==> src/rtl/data_mem_arbiter.sv <==
// Two-port round-robin arbiter in front of a 64-word data memory.
// Each granted access takes three cycles: grant, memory access, then an acknowledge pulse.
module data_mem_arbiter (
   input  logic        clk,
   input  logic        rst_n,
   input  logic        req0,
   input  logic        req1,
   input  logic        we0,
   input  logic        we1,
   input  logic [31:0] addr0,
   input  logic [31:0] addr1,
   input  logic [31:0] wdata0,
   input  logic [31:0] wdata1,
   output logic        ack0,
   output logic        ack1,
   output logic [31:0] rdata0,
   output logic [31:0] rdata1,
   output logic        err0,
   output logic        err1,
   output logic        mem_wr_enable,
   output logic [31:0] mem_addr,
   output logic [31:0] mem_write_data,
   input  logic [31:0] mem_read_data,
   output logic        busy
);

   typedef enum logic [1:0] {
      IDLE   = 2'd0,
      ACCESS = 2'd1,
      ACK    = 2'd2
   } state_t;

   state_t      state;
   state_t      state_next;
   logic        last_grant;
   logic        grant_valid;
   logic        grant_port;
   logic        lat_port;
   logic        lat_we;
   logic [31:0] lat_addr;
   logic [31:0] lat_wdata;
   logic        addr_ok;

   // On a tie the port that was not served last wins, so neither port can starve.
   always_comb begin
      grant_valid = req0 | req1;
      grant_port  = 1'b0;
      if (req0 && req1) begin
         grant_port = ~last_grant;
      end else if (req1) begin
         grant_port = 1'b1;
      end
   end

   assign addr_ok = (lat_addr[1:0] == 2'b00) && (lat_addr[31:8] == 24'h0);
   assign busy    = (state != IDLE);

   always_ff @(posedge clk) begin
      if (!rst_n) begin
         state <= IDLE;
      end else begin
         state <= state_next;
      end
   end

   // The memory strobe is gated with rst_n so an aborted access never writes.
   always_comb begin
      state_next     = state;
      mem_wr_enable  = 1'b0;
      mem_addr       = 32'h0;
      mem_write_data = 32'h0;
      case (state)
         IDLE: begin
            if (grant_valid) begin
               state_next = ACCESS;
            end
         end
         ACCESS: begin
            mem_addr       = lat_addr;
            mem_write_data = lat_wdata;
            mem_wr_enable  = lat_we & addr_ok & rst_n;
            state_next     = ACK;
         end
         ACK: begin
            state_next = IDLE;
         end
         default: begin
            state_next = IDLE;
         end
      endcase
   end

   // Request fields are frozen at grant; later changes on the port are ignored.
   always_ff @(posedge clk) begin
      if (!rst_n) begin
         last_grant <= 1'b1;
         lat_port   <= 1'b0;
         lat_we     <= 1'b0;
         lat_addr   <= 32'h0;
         lat_wdata  <= 32'h0;
      end else if (state == IDLE && grant_valid) begin
         last_grant <= grant_port;
         lat_port   <= grant_port;
         if (grant_port) begin
            lat_we    <= we1;
            lat_addr  <= addr1;
            lat_wdata <= wdata1;
         end else begin
            lat_we    <= we0;
            lat_addr  <= addr0;
            lat_wdata <= wdata0;
         end
      end
   end

   // Response registers are loaded at the end of ACCESS, so ack and err are high for the ACK cycle only.
   always_ff @(posedge clk) begin
      if (!rst_n) begin
         ack0   <= 1'b0;
         ack1   <= 1'b0;
         err0   <= 1'b0;
         err1   <= 1'b0;
         rdata0 <= 32'h0;
         rdata1 <= 32'h0;
      end else begin
         ack0 <= 1'b0;
         ack1 <= 1'b0;
         err0 <= 1'b0;
         err1 <= 1'b0;
         if (state == ACCESS) begin
            if (lat_port) begin
               ack1 <= 1'b1;
               err1 <= ~addr_ok;
               if (!addr_ok) begin
                  rdata1 <= 32'h0;
               end else if (!lat_we) begin
                  rdata1 <= mem_read_data;
               end
            end else begin
               ack0 <= 1'b1;
               err0 <= ~addr_ok;
               if (!addr_ok) begin
                  rdata0 <= 32'h0;
               end else if (!lat_we) begin
                  rdata0 <= mem_read_data;
               end
            end
         end
      end
   end

endmodule

==> config.mk <==
export PLATFORM = ihp-sg13g2
export DESIGN_NAME = data_mem_arbiter
export DESIGN_NICKNAME = d
export VERILOG_FILES = /design/src/rtl/data_mem_arbiter.sv
export SDC_FILE = /design/constraint.sdc
export NUM_CORES = 1
export LEC_CHECK = 0
export ABC_AREA = 1
export BUFFER_PORTS_ARGS = -buffer_cell sg13g2_buf_1
export CORE_MARGIN = 22
export CORE_UTILIZATION = 50
export CTS_CLUSTER_SIZE = 4
export DETAILED_ROUTE_END_ITERATION = 8
export PLACE_DENSITY = 0.83
export RECOVER_POWER = 50
export SYNTH_ARGS = -nofsm -noshare
export SYNTH_HDL_FRONTEND = slang
export SYNTH_SLANG_ARGS = --single-unit
==> constraint.sdc <==
create_clock -name clk -period 1.3 [get_ports clk]
set_input_delay 0.065 -clock clk [delete_from_list [all_inputs] [get_ports clk]]
set_output_delay 0.065 -clock clk [all_outputs]
set_load 0.005 [all_outputs]
Word-level counts from Yosys, hierarchy flattened

Index checks and enable logic that the tools add are counted.

Register bits: 137
Input port bits: 166
Output and inout port bits: 134
Logic and storage cells: 49

Reductions and logical operators: 12
Eq/ne operators: 3
Bitwise operators: 8
Multiplexer cells: 14

Operators by type and width:

| operator                                                        | number |
|---|---|
| 32-bit 2-to-1 mux                                               | 6 |
| 24-bit logical NOT                                              | 1 |
| 3-bit AND reduction                                             | 3 |
| 1-bit 2-to-1 mux                                                | 6 |
| 1-bit NOT                                                       | 5 |
| 2-bit logical NOT                                               | 2 |
| 2-bit inequality test, second input constant                    | 2 |
| 2-bit one-hot mux with 2 select lines                           | 1 |
| 1-bit logical AND                                               | 3 |
| 3-bit OR reduction                                              | 1 |
| 1-bit AND                                                       | 2 |
| 2-bit by 1-bit == test with 1-bit output, second input constant | 1 |
| 2-bit 2-to-1 mux                                                | 1 |
| 2-bit AND reduction                                             | 1 |
| 2-bit nonzero test                                              | 1 |
| 1-bit OR                                                        | 1 |

Longest topological paths before layout

Gate-level depths: netlist of the first run.

Depth in word-level cells: 5
Mapped depth: 12

Worst setup path before layout of the first run

No wires, ideal clock.

Kind: register to register
Start point: register lat_addr[27]
End point: register rdata0[10]
Arrival: 903 ps
Cell stages (with the launch flop): 13
Setup slack: 278 ps
Clock period less this slack: 1022 ps
Cells stage by stage: dfrbpq_1 nor2_2 nand2_1 nor2_2 nand2_2 nor2_2 nand2_2 nand3_1 buf_8 buf_16 nand2b_2 nand2_1 nor2_2

Cells in the longest elaborated chain, start to end: 4

RTL lines:

| item                            | line | RTL |
|---|---|---|
| from (decl)                     | 40   | `logic [31:0] lat_addr;` |
| from (signal assigned)          | 106  | `lat_addr <= addr1;` |
| from (signal assigned)          | 110  | `lat_addr <= addr0;` |
| 24-bit logical NOT *            | 55   | `assign addr_ok = (lat_addr[1:0] == 2'b00) && (lat_addr[31:8] == 24'h0);` |
| 1-bit logical AND *             | 55   |  |
| 2-bit inequality test (no line) | --   |  |
| 3-bit AND reduction (no line)   | --   |  |
| to (signal assigned)            | 145  | `rdata0 <= mem_read_data;` |
| to (decl)                       | 16   | `output logic [31:0] rdata0,` |

Every way passes the cells marked *; elsewhere a longest branch is shown, timed or not.
A chain may end at the register's enable or synchronous reset.

Worst setup path after layout of the first run

Start point: register state[0]
End point: output mem_write_data[15]

Cells in the longest elaborated chain, start to end: 2

RTL lines:

| item                                     | line | RTL |
|---|---|---|
| from (decl)                              | 33   | `state_t state;` |
| from (signal assigned)                   | 62   | `state <= state_next;` |
| 2-bit by 1-bit == test with 1-bit output | 72   | `case (state)` |
| 32-bit 2-to-1 mux                        | 72   |  |
| to (decl)                                | 22   | `output logic [31:0] mem_write_data,` |

Every way passes these cells.

==> summary.txt, run 1 <==
Run status
  – Outcome: complete, but fails checks
  – Failing checks: max-fanout violations, negative setup slack

Pwr
  – Leakage: 542.3 nW
  – Peak supply drop: 15670 µV
  – PD cells: 617.2 nW/µm²

Floorplanning
  – Starting density of the core: 0.5123
  – TAP cells: 0
  – Core Area: 26990 µm²
  – Die Area: 44230 µm²
  – Die Ht: 210.3 µm
  – Row cnt: 43
  – Die W: 210.3 µm
  – Ports: 300

Routing
  – Post-route ant nets: 0
  – Via count: 9925
  – DRC Markers: 0
  – Final wirelength: 56750 µm
  – DRT iter0 DRCs: 1067
  – WL/cell: 36.19 µm
  – Drt pass-1 iters: 5
  – DR vias/cell: 6.330

GRT
  – First-pass GRT wire length: 74860 µm
  – All-Layer GR Usage: 0.1549
  – Initial antenna violation count: 0
  – GRT overflow: 0
  – Vias in the first global route: 9229
  – Pin count of the biggest net entering global routing: 17

STA
  – Final hold violations: 0
  – Setup slack after layout: -0.01050 ns
  – Setup Viol. Count Final: 2
  – Final count of pins violating max slew: 0
  – WHS: 0.09519 ns
  – Rel. slew slack: 0.8946
  – Tcrit/Tclk final: 1.008
  – Max Freq: 0.7631 GHz
  – RSZ-0062 raised after global routing: true
  – Pin slew with the least headroom to its limit: 0.2644 ns
  – Max-fanout violation count: 1
  – Clock Skews: 0.01294 ns
  – Tmin final: 1.310 ns

Worst setup path
  – Worst Path Arrival: 1.25 ns
  – Crit end category: primary output
  – Startpoint types: flop
  – Setup CP Type: reg2out
  – CP max FO: 8
  – WP data required: 1.24 ns

Place
  – PortBufs: 299
  – Hpwl dp: 29070 µm
  – Placer congestion estimate: 0.6343
  – DP Area: 17180 µm²

Final layout
  – Fraction of layout cells with a size suffix above 1: 0.2526
  – Ant. Diodes: 0
  – Synthesis-to-finish area growth: 62.74%
  – Post-Layout Inst Area: 22510 µm²
  – Final nets: 1727

Clock tree
  – CTS Buf Count: 49
  – Clock Latency Late Sink: 0.37 ns
  – H-tree depth: 5
  – Clock tree root driver cell: buf_8
  – CTS tree: done
  – Clock slew at reported path FFs: 0.03 ns
  – Clock tree sinks: 137
  – Clock Path Buffers: 3

Run
  – Max-Cap Viols: 0

Worst hold path
  – Hold Path Class: in2reg

Synth
  – Register area share after synthesis: 0.4853
  – Synthesized area: 13830 µm²
  – Mapped Cells: 843
  – Synth Register Bits: 137
  – Synth area leader: dfrbpq_1
  – Yosys top cell area share: 0.4853
  – Yosys warns: 1
  – Unique masters post-synth: 23
  – Mapped Avg Cell Area: 16.40 µm²
  – Synth top area cells: dfrbpq_1 (49%), nand2_1 (7.0%), a221oi_1 (6.8%)
final timing paths:
check | startpoint | slack (ns) | to | depth (start not counted)
worst max-delay path | state[0] | -0.01 | mem_write_data[15] | 8
worst min-delay path | rst_n | 0.1 | ack1 | 3
worst min register to register | lat_wdata[13] | 0.32 | lat_wdata[13] | 2
worst max register to register | lat_addr[29] | 0 | rdata0[2] | 13
per-layer routing:
| layer | wire, µm | vias up | global-route usage |
|---|---|---|---|
| Metal5 | 192 | - | 0 |
| Metal4 | 9547 | 28 | 0.05353 |
| Metal3 | 19420 | 999 | 0.1893 |
| Metal2 | 27590 | 4701 | 0.4093 |
| Metal1 | - | 4197 | - |
state kept, by name (all words and copies together), names as in the netlist:
name and flops:
lat_addr 32, lat_wdata 32, rdata0 32, rdata1 32, state 2, ack0 1, ack1 1, err0 1
err1 1, last_grant 1, lat_port 1, lat_we 1
Yosys cell counts (all sizes together):
master / instances
nand2b: 66
nor3: 3
nor2b: 6
nand2: 142
o21ai: 1
dfrbpq: 137
a21oi: 128
nor2: 146
nand3: 5
tiehi: 1
a221oi: 65
inv: 71
buf: 72
per-stage QoR:
stage	TNS (ns)	total power, W	utilization	worst slack (ns)	instances
after floorplan	0	0.007152	-	0.2777	979
after global placement	0	0.007648	0.6362	0.03359	1332
after detailed placement	-1.043	0.007689	0.6365	-0.1490	1333
after CTS	-0.006136	0.01324	0.7939	-0.006136	1553
after global routing	-3.307	0.01423	0.8337	-0.08510	1568
final	-0.01535	0.01389	0.8337	-0.01050	1568
layout by cell type, fill, tap and decap left out:
cell,count
buf_1,325
dlygate4sd3_1,162
tiehi,137
dfrbpq_1,134
nand2_1,96
a21oi_1,82
nor2_1,75
inv_1,74
nor2_2,71
buf_2,70
a221oi_1,65
nand2b_2,58
buf_8,53
nand2_2,46
a21oi_2,46
buf_16,30
buf_4,12
nand2b_1,8
inv_2,6
nand3_1,5
nor2b_1,5
nor3_1,3
dfrbpq_2,3
o21ai_1,1
nor2b_2,1
report_power, final:
part / internal [W] / switching [W]
Clock: 0.00367 / 0.00178
Combinational: 0.00100 / 0.00116
Sequential: 0.00616 / 0.000125
Total: 0.0108 / 0.00306
critical path, cell delays in order, from the launching register on:
cell      delay [ns]
dfrbpq_1        0.18
inv_1           0.03
nor2_1          0.08
buf_2           0.11
inv_2           0.06
buf_8           0.10
buf_4           0.10
nor2_1          0.11
buf_2           0.12
cells by family (layout without fill, tap and decap cells):
kind of cell	Yosys count	count (layout)	share of synthesized area
other	1	137	0.0005248
AND/OR/NAND/NOR	368	368	0.2401
flip-flops	137	137	0.4853
AO/OA/AOI/OAI	194	194	0.1706
buffers and inverters	143	732	0.1035
timing repair:
item,in CTS,in global routing
gates resized for setup,15,187
setup endpoints to repair,81,140
hold buffers,161,1
hold endpoints to repair,128,2
pin swaps,0,12
setup buffers,1,14
area by class of cell:
class	count	area (µm²)
timing repair buffer	603	6920
clock buffer	49	1504
tie	137	994.3
fill	835	4489
sequential	137	6717
multi-input combinational	562	5924
inverter	71	397.4
clock inverter	9	48.99
No activity file was read; power rests on OpenSTA's default activity.
==> inputs of run 2 (changes only) <==
clock period = 1.34 ns   (was 1.3 ns; I/O delays follow)
==> run 2 against run 1 <==
  * The run ends with max-fanout violations unresolved
  * Highest routed layer unchanged
  * Sequential share of layout area increased by 0.92 points
  * Clock-buffer cell count stayed put
  * Via count shrank 4.4%
  * Clock skew up 0.00084 ns
  * Critical endpoint is now lat_wdata[0]
  * Clock power down 5.5%
  * Combinational power fell by 12%
  * Global-route usage down 0.81 points
  * Register-to-register slack better by 0.04 ns
  * Sequential power is 3% lower
  * Sequential cell count did not move
==> summary.txt, run 2 (synthesis results as in run 1) <==
Routing
  – WL Metal4: 7330 µm
  – Routed wl Metal3: 18230 µm
  – DRC Markers: 0
  – WL/cell: 32.82 µm
  – Drt pass-1 iters: 5
  – Final wirelength: 51540 µm
  – WL Metal2: 25900 µm
  – DRT iter0 DRCs: 1083
  – Post-route ant nets: 0
  – Via count: 9489
  – DR vias/cell: 6.044

Run status
  – Failing checks: max-fanout violations
  – Outcome: complete, but fails checks

Worst hold path
  – Hold Crit Endpoint: lat_we
  – WHS Path Cells: 5
  – Hold_sp: req1
  – Hold Path Class: in2reg

STA
  – Max Freq: 0.7719 GHz
  – WHS: 0.1604 ns
  – Max-fanout violation count: 1
  – Clock Skews: 0.01378 ns
  – RSZ-0062 raised after global routing: true
  – Setup Viol. Count Final: 0
  – Rel. slew slack: 0.9049
  – Final hold violations: 0
  – Tcrit/Tclk final: 0.9669
  – Pin slew with the least headroom to its limit: 0.2385 ns
  – Setup tns final: 0 ns
  – Tmin final: 1.296 ns
  – Setup slack after layout: 0.04441 ns
  – Final count of pins violating max slew: 0

Worst setup path
  – Reg2reg end: lat_wdata[0]
  – Slowest stage delay, CP: 0.24 ns
  – R2R Path Start: last_grant
  – Crit end category: flop
  – R2R setup slack: 0.04 ns
  – WP data required: 1.53 ns
  – Crit-path most repeated cell: nand2_1
  – Startpoint types: flop
  – Setup CP Type: reg2reg
  – Worst path cell trace: nand2_1 > nand2_1 > buf_8 > buf_1 > buf_1 > nand2_1 > a221oi_1
  – CP max FO: 8
  – Worst Path Arrival: 1.48 ns
  – Critical path's slowest cell: a221oi_1
  – R2r worst-path depth: 7

Place
  – PortBufs: 299
  – Hpwl dp: 29190 µm
  – Setup Slack @ Placement: 0.02301 ns
  – Placer congestion estimate: 0.6341

Floorplanning
  – Starting density of the core: 0.5123
  – Die Area: 44230 µm²
  – TAP cells: 0
  – Row cnt: 43
  – Die Ht: 210.3 µm
  – Ports: 300
  – Die W: 210.3 µm
  – Core Area: 26990 µm²

Clock tree
  – CTS tree: done
  – Clock Latency Late Sink: 0.37 ns
  – Clock tree root driver cell: buf_8
  – CTS Buf Count: 49
  – Clock tree sinks: 137
  – H-tree depth: 5
  – Clock Path Buffers: 3
  – Clock slew at reported path FFs: 0.03 ns

GRT
  – Pin count of the biggest net entering global routing: 17
  – GRT overflow: 0
  – Initial antenna violation count: 0
  – Vias in the first global route: 9004
  – First-pass GRT wire length: 72010 µm
  – All-Layer GR Usage: 0.1467

Pwr
  – Peak supply drop: 9540 µV
  – Cell Int Power: 0.01041 W
  – Combinational Power Share: 0.146
  – PD cells: 602.9 nW/µm²
  – Sw frac: 0.2088
  – Leakage: 562.9 nW
  – Sequential power share: 0.462
  – Net Sw Power: 0.002747 W
  – Total power: 0.01316 W
  – Clock network power share: 0.392

Final layout
  – Final nets: 1728
  – Commonest non-fill, non-tap cell in the layout: buf_1
  – Leading cell types in the layout, fill and taps excluded: buf_1 (377), dlygate4sd3_1 (163), tiehi (137), dfrbpq_1 (136), nand2_1 (125)
  – Fraction of layout cells with a size suffix above 1: 0.1874
  – Synthesis-to-finish area growth: 57.79%

Run
  – Max-Cap Viols: 0
run 2: cell count changes in the layout (fill, tap and decap cells not counted), moves of 18 or more:
cell,before,now
buf_2,70,26
buf_1,325,377
nor2_1,75,93
nand2_2,46,17
nor2_2,71,53
nand2_1,96,125
run 2: layout make-up:
| type | count | area [µm²] |
|---|---|---|
| flip-flops and latches | 137 | 6713 |
| repair buffers | 604 | 6410 |
| multi-input cells | 562 | 5748 |
| fillers | 901 | 5173 |
| clock buffers | 49 | 1504 |
| tie cells | 137 | 994.3 |
| inverters | 71 | 397.4 |
| clock inverters | 9 | 48.99 |
| diodes | 1 | 5.443 |
run 2: metrics by stage:
stage / instances / utilization / cell area (µm²)
global placement: 1335 / 0.6317 / 17050
detailed placement: 1335 / 0.6317 / 17050
floorplan: 979 / - / 14820
CTS: 1556 / 0.7881 / 21280
global route: 1569 / 0.8082 / 21820
finish: 1570 / 0.8084 / 21820
run 2: power by group through the flow:
stage          sequential (W)  clock, W  combinational [W]
3_3_place_gp          0.00609         0            0.00129
2_1_floorplan         0.00608         0           0.000857
4_1_cts               0.00606   0.00505            0.00163
3_5_place_dp          0.00610         0            0.00131
5_1_grt               0.00610   0.00536            0.00205
6_report              0.00608   0.00515            0.00192
run 2: worst max path at each step:
stage / from / to / slack, ns / depth (start not counted)
floorplan: lat_addr[27] / rdata0[10] / 0.32 / 12
global placement: lat_addr[27] / rdata0[26] / 0.09 / 12
detailed placement: lat_addr[29] / rdata1[15] / 0.02 / 11
CTS: state[0] / mem_write_data[26] / 0.009 / 7
global route: last_grant / lat_addr[5] / -0.05 / 7
finish: last_grant / lat_wdata[0] / 0.04 / 7
run 2: what timing repair did:
item / CTS / global route
setup endpoints to repair: 60 / 126
hold buffers: 163 / 0
pin swaps: 0 / 3
cloned: 0 / 0
endpoints found under the hold margin: 128 / 0
gates resized for setup: 4 / 89
setup buffers: 0 / 13
run 2: per-layer routing:
layer   part of all wire  track usage  up-vias
Metal1                 -            -     4222
Metal2              0.50       0.3898     4443
Metal3              0.35       0.1839      812
Metal4              0.14      0.04283       12
Metal5            0.0013            0        -
run 2: critical path, delay by kind of cell, from the launching register on:
kind,cells,cell delay [ns]
AO/OA/AOI/OAI,1,0.24
AND/OR/NAND/NOR,3,0.23
buffers and inverters,3,0.47
flip-flops,1,0.18
==> inputs of run 3 (changes only) <==
CELL_PAD_IN_SITES_DETAIL_PLACEMENT = 1   (was default)
CELL_PAD_IN_SITES_GLOBAL_PLACEMENT = 1   (was default)
CORE_UTILIZATION = 40   (was 50)
PLACE_DENSITY = 0.86   (was 0.83)
==> run 3 against run 2 <==
  * The run ends with max-fanout violations, negative setup slack unresolved
  * Combinational power increased by 10%
  * Clock power increased by 3%
  * Largest cell class is now buffers
  * Largest power group unchanged
  * Worst setup slack got worse by 0.11 ns
  * Global-route usage decreased by 0.20 points
  * Via count increased by 2.9%
  * Critical path depth increased by 5
  * Fmax decreased by 7.9%
  * Die area increased by 20%
  * Critical path type unchanged
==> summary.txt, run 3 (synthesis results as in run 1) <==
STA
  – Max-fanout violation count: 1
  – Rel. slew slack: 0.8953
  – Tcrit/Tclk final: 1.050
  – Setup Viol. Count Final: 54
  – Clock Skews: 0.01038 ns
  – Tmin final: 1.407 ns
  – Setup slack after layout: -0.06745 ns
  – Max Freq: 0.7105 GHz
  – RSZ-0062 raised after global routing: true
  – Pin slew with the least headroom to its limit: 0.2626 ns
  – Final count of pins violating max slew: 0
  – Final hold violations: 0

Pwr
  – Net Sw Power: 0.003067 W
  – Combinational Power Share: 0.156
  – PD cells: 605.1 nW/µm²
  – Peak supply drop: 12860 µV
  – Sequential power share: 0.451
  – Sw frac: 0.2266
  – Clock network power share: 0.393
  – Cell Int Power: 0.01047 W
  – Leakage: 762.5 nW

Worst setup path
  – R2R setup slack: -0.07 ns
  – Origin of the worst setup path: lat_addr[10]
  – Startpoint types: flop
  – Worst Path Arrival: 1.65 ns
  – R2R Path Start: lat_addr[10]
  – Setup CP Type: reg2reg
  – Reg2reg end: rdata1[11]
  – Crit path capture: rdata1[11]
  – Crit end category: flop
  – WP data required: 1.58 ns
  – R2r worst-path depth: 12
  – CP max FO: 8

Final layout
  – Register area: 6715 µm²
  – Fillers: 2292
  – Layout Cells excl Fill: 1576
  – Multi-input gate area: 5957 µm²
  – Final nets: 1735
  – Synthesis-to-finish area growth: 61.76%
  – Fraction of layout cells with a size suffix above 1: 0.2272
  – Leading cell types in the layout, fill and taps excluded: buf_1 (376), dlygate4sd3_1 (162), tiehi (137), dfrbpq_1 (135), nand2_1 (96)
  – Commonest non-fill, non-tap cell in the layout: buf_1
  – Ant. Diodes: 0
  – Fin util: 0.6502

Clock tree
  – Clock tree sinks: 137
  – CTS Buf Count: 49
  – CTS tree: done
  – Clock tree root driver cell: buf_8
  – Clock slew at reported path FFs: 0.03 ns
  – Clock Path Buffers: 3
  – H-tree depth: 5
  – Clock Latency Late Sink: 0.38 ns

Routing
  – Post-route ant nets: 0
  – DRT iter0 DRCs: 847
  – WL Metal2: 33740 µm
  – DRC Markers: 0
  – Uppermost routed layer: Metal5
  – Final wirelength: 63260 µm
  – WL/cell: 40.14 µm
  – Routed wl Metal3: 21830 µm
  – DR vias/cell: 6.196
  – WL Metal4: 7606 µm
  – Drt pass-1 iters: 5
  – Via count: 9765

Place
  – Setup Slack @ Placement: 0.04672 ns
  – Placer congestion estimate: 0.6009
  – Hpwl dp: 32940 µm
  – PortBufs: 299
  – Placed cell count: 1331

Floorplanning
  – Core Area: 34410 µm²
  – Ports: 300
  – Row cnt: 49
  – Die Area: 52870 µm²
  – Die W: 229.9 µm
  – Die Ht: 229.9 µm
  – TAP cells: 0
  – Starting density of the core: 0.4019

Worst hold path
  – WHS Path Cells: 4
  – Hold Path Class: in2reg

Run status
  – Failing checks: max-fanout violations, negative setup slack
  – Outcome: complete, but fails checks

GRT
  – Vias in the first global route: 9485
  – Pin count of the biggest net entering global routing: 17
  – GRT overflow: 0
  – All-Layer GR Usage: 0.1448
  – Initial antenna violation count: 0
  – First-pass GRT wire length: 82170 µm

Run
  – Max-Cap Viols: 0
==> run 3: area by class of cell <==
| cell class | count | share of cell area |
|---|---|---|
| clock inverter | 9 | 0.002190 |
| multi-input combinational | 562 | 0.2663 |
| inverter | 71 | 0.01760 |
| timing repair buffer | 611 | 0.3021 |
| tie | 137 | 0.04445 |
| sequential | 137 | 0.3002 |
| clock buffer | 49 | 0.06724 |
==> run 3: critical path, stage by stage, from the launching register on <==
cell and delay, ns:
dfrbpq_1 0.18, inv_2 0.05, nand2_1 0.13, nor2_2 0.11, nand2_2 0.08, nor2_2 0.08, nand2_2 0.09, nand3_1 0.11
buf_2 0.13, buf_16 0.09, buf_16 0.07, a21oi_1 0.05, nor2_2 0.11
==> run 3: worst min-delay path by stage <==
stage / start / endpoint / slack [ns]
after global placement: wdata0[6] / lat_wdata[6] / 0.25
final: rst_n / rdata1[0] / 0.14
after floorplan: mem_read_data[11] / rdata0[11] / 0.17
after detailed placement: addr0[12] / lat_addr[12] / 0.25
after CTS: addr1[28] / lat_addr[28] / 0.0002
after global routing: rst_n / rdata1[22] / 0.12
==> run 3: routing by layer <==
| metal | GRT usage | vias up |
|---|---|---|
| Metal3 | 0.1780 | 706 |
| Metal2 | 0.3924 | 4832 |
| Metal5 | 0 | - |
| Metal1 | - | 4216 |
| Metal4 | 0.03846 | 11 |
==> run 3: power by group through the flow <==
stage	Clock [W]	Combinational [W]	Sequential (W)
6_report	0.00532	0.00212	0.00610
5_1_grt	0.00555	0.00225	0.00612
4_1_cts	0.00518	0.00171	0.00607
3_5_place_dp	0	0.00139	0.00611
3_3_place_gp	0	0.00134	0.00610
2_1_floorplan	0	0.000857	0.00608
==> run 3: stage by stage <==
stage | hold slack, ns | total power [W] | cell area, µm² | TNS (ns)
global placement | 0.2527 | 0.007439 | 17180 | 0
floorplan | 0.1744 | 0.006939 | 14820 | 0
finish | 0.1363 | 0.01354 | 22370 | -1.143
CTS | 0.0002026 | 0.01295 | 21400 | 0
global route | 0.1224 | 0.01391 | 22370 | -12.16
detailed placement | 0.2523 | 0.007497 | 17180 | 0
==> run 3: what timing repair did <==
action                                  in CTS  in global routing
setup buffers                                3                 22
pin swaps                                    0                 13
hold buffers                               161                  1
gates resized for setup                      7                150
endpoints found under the hold margin      128                  1
endpoints found under the setup margin      65                143
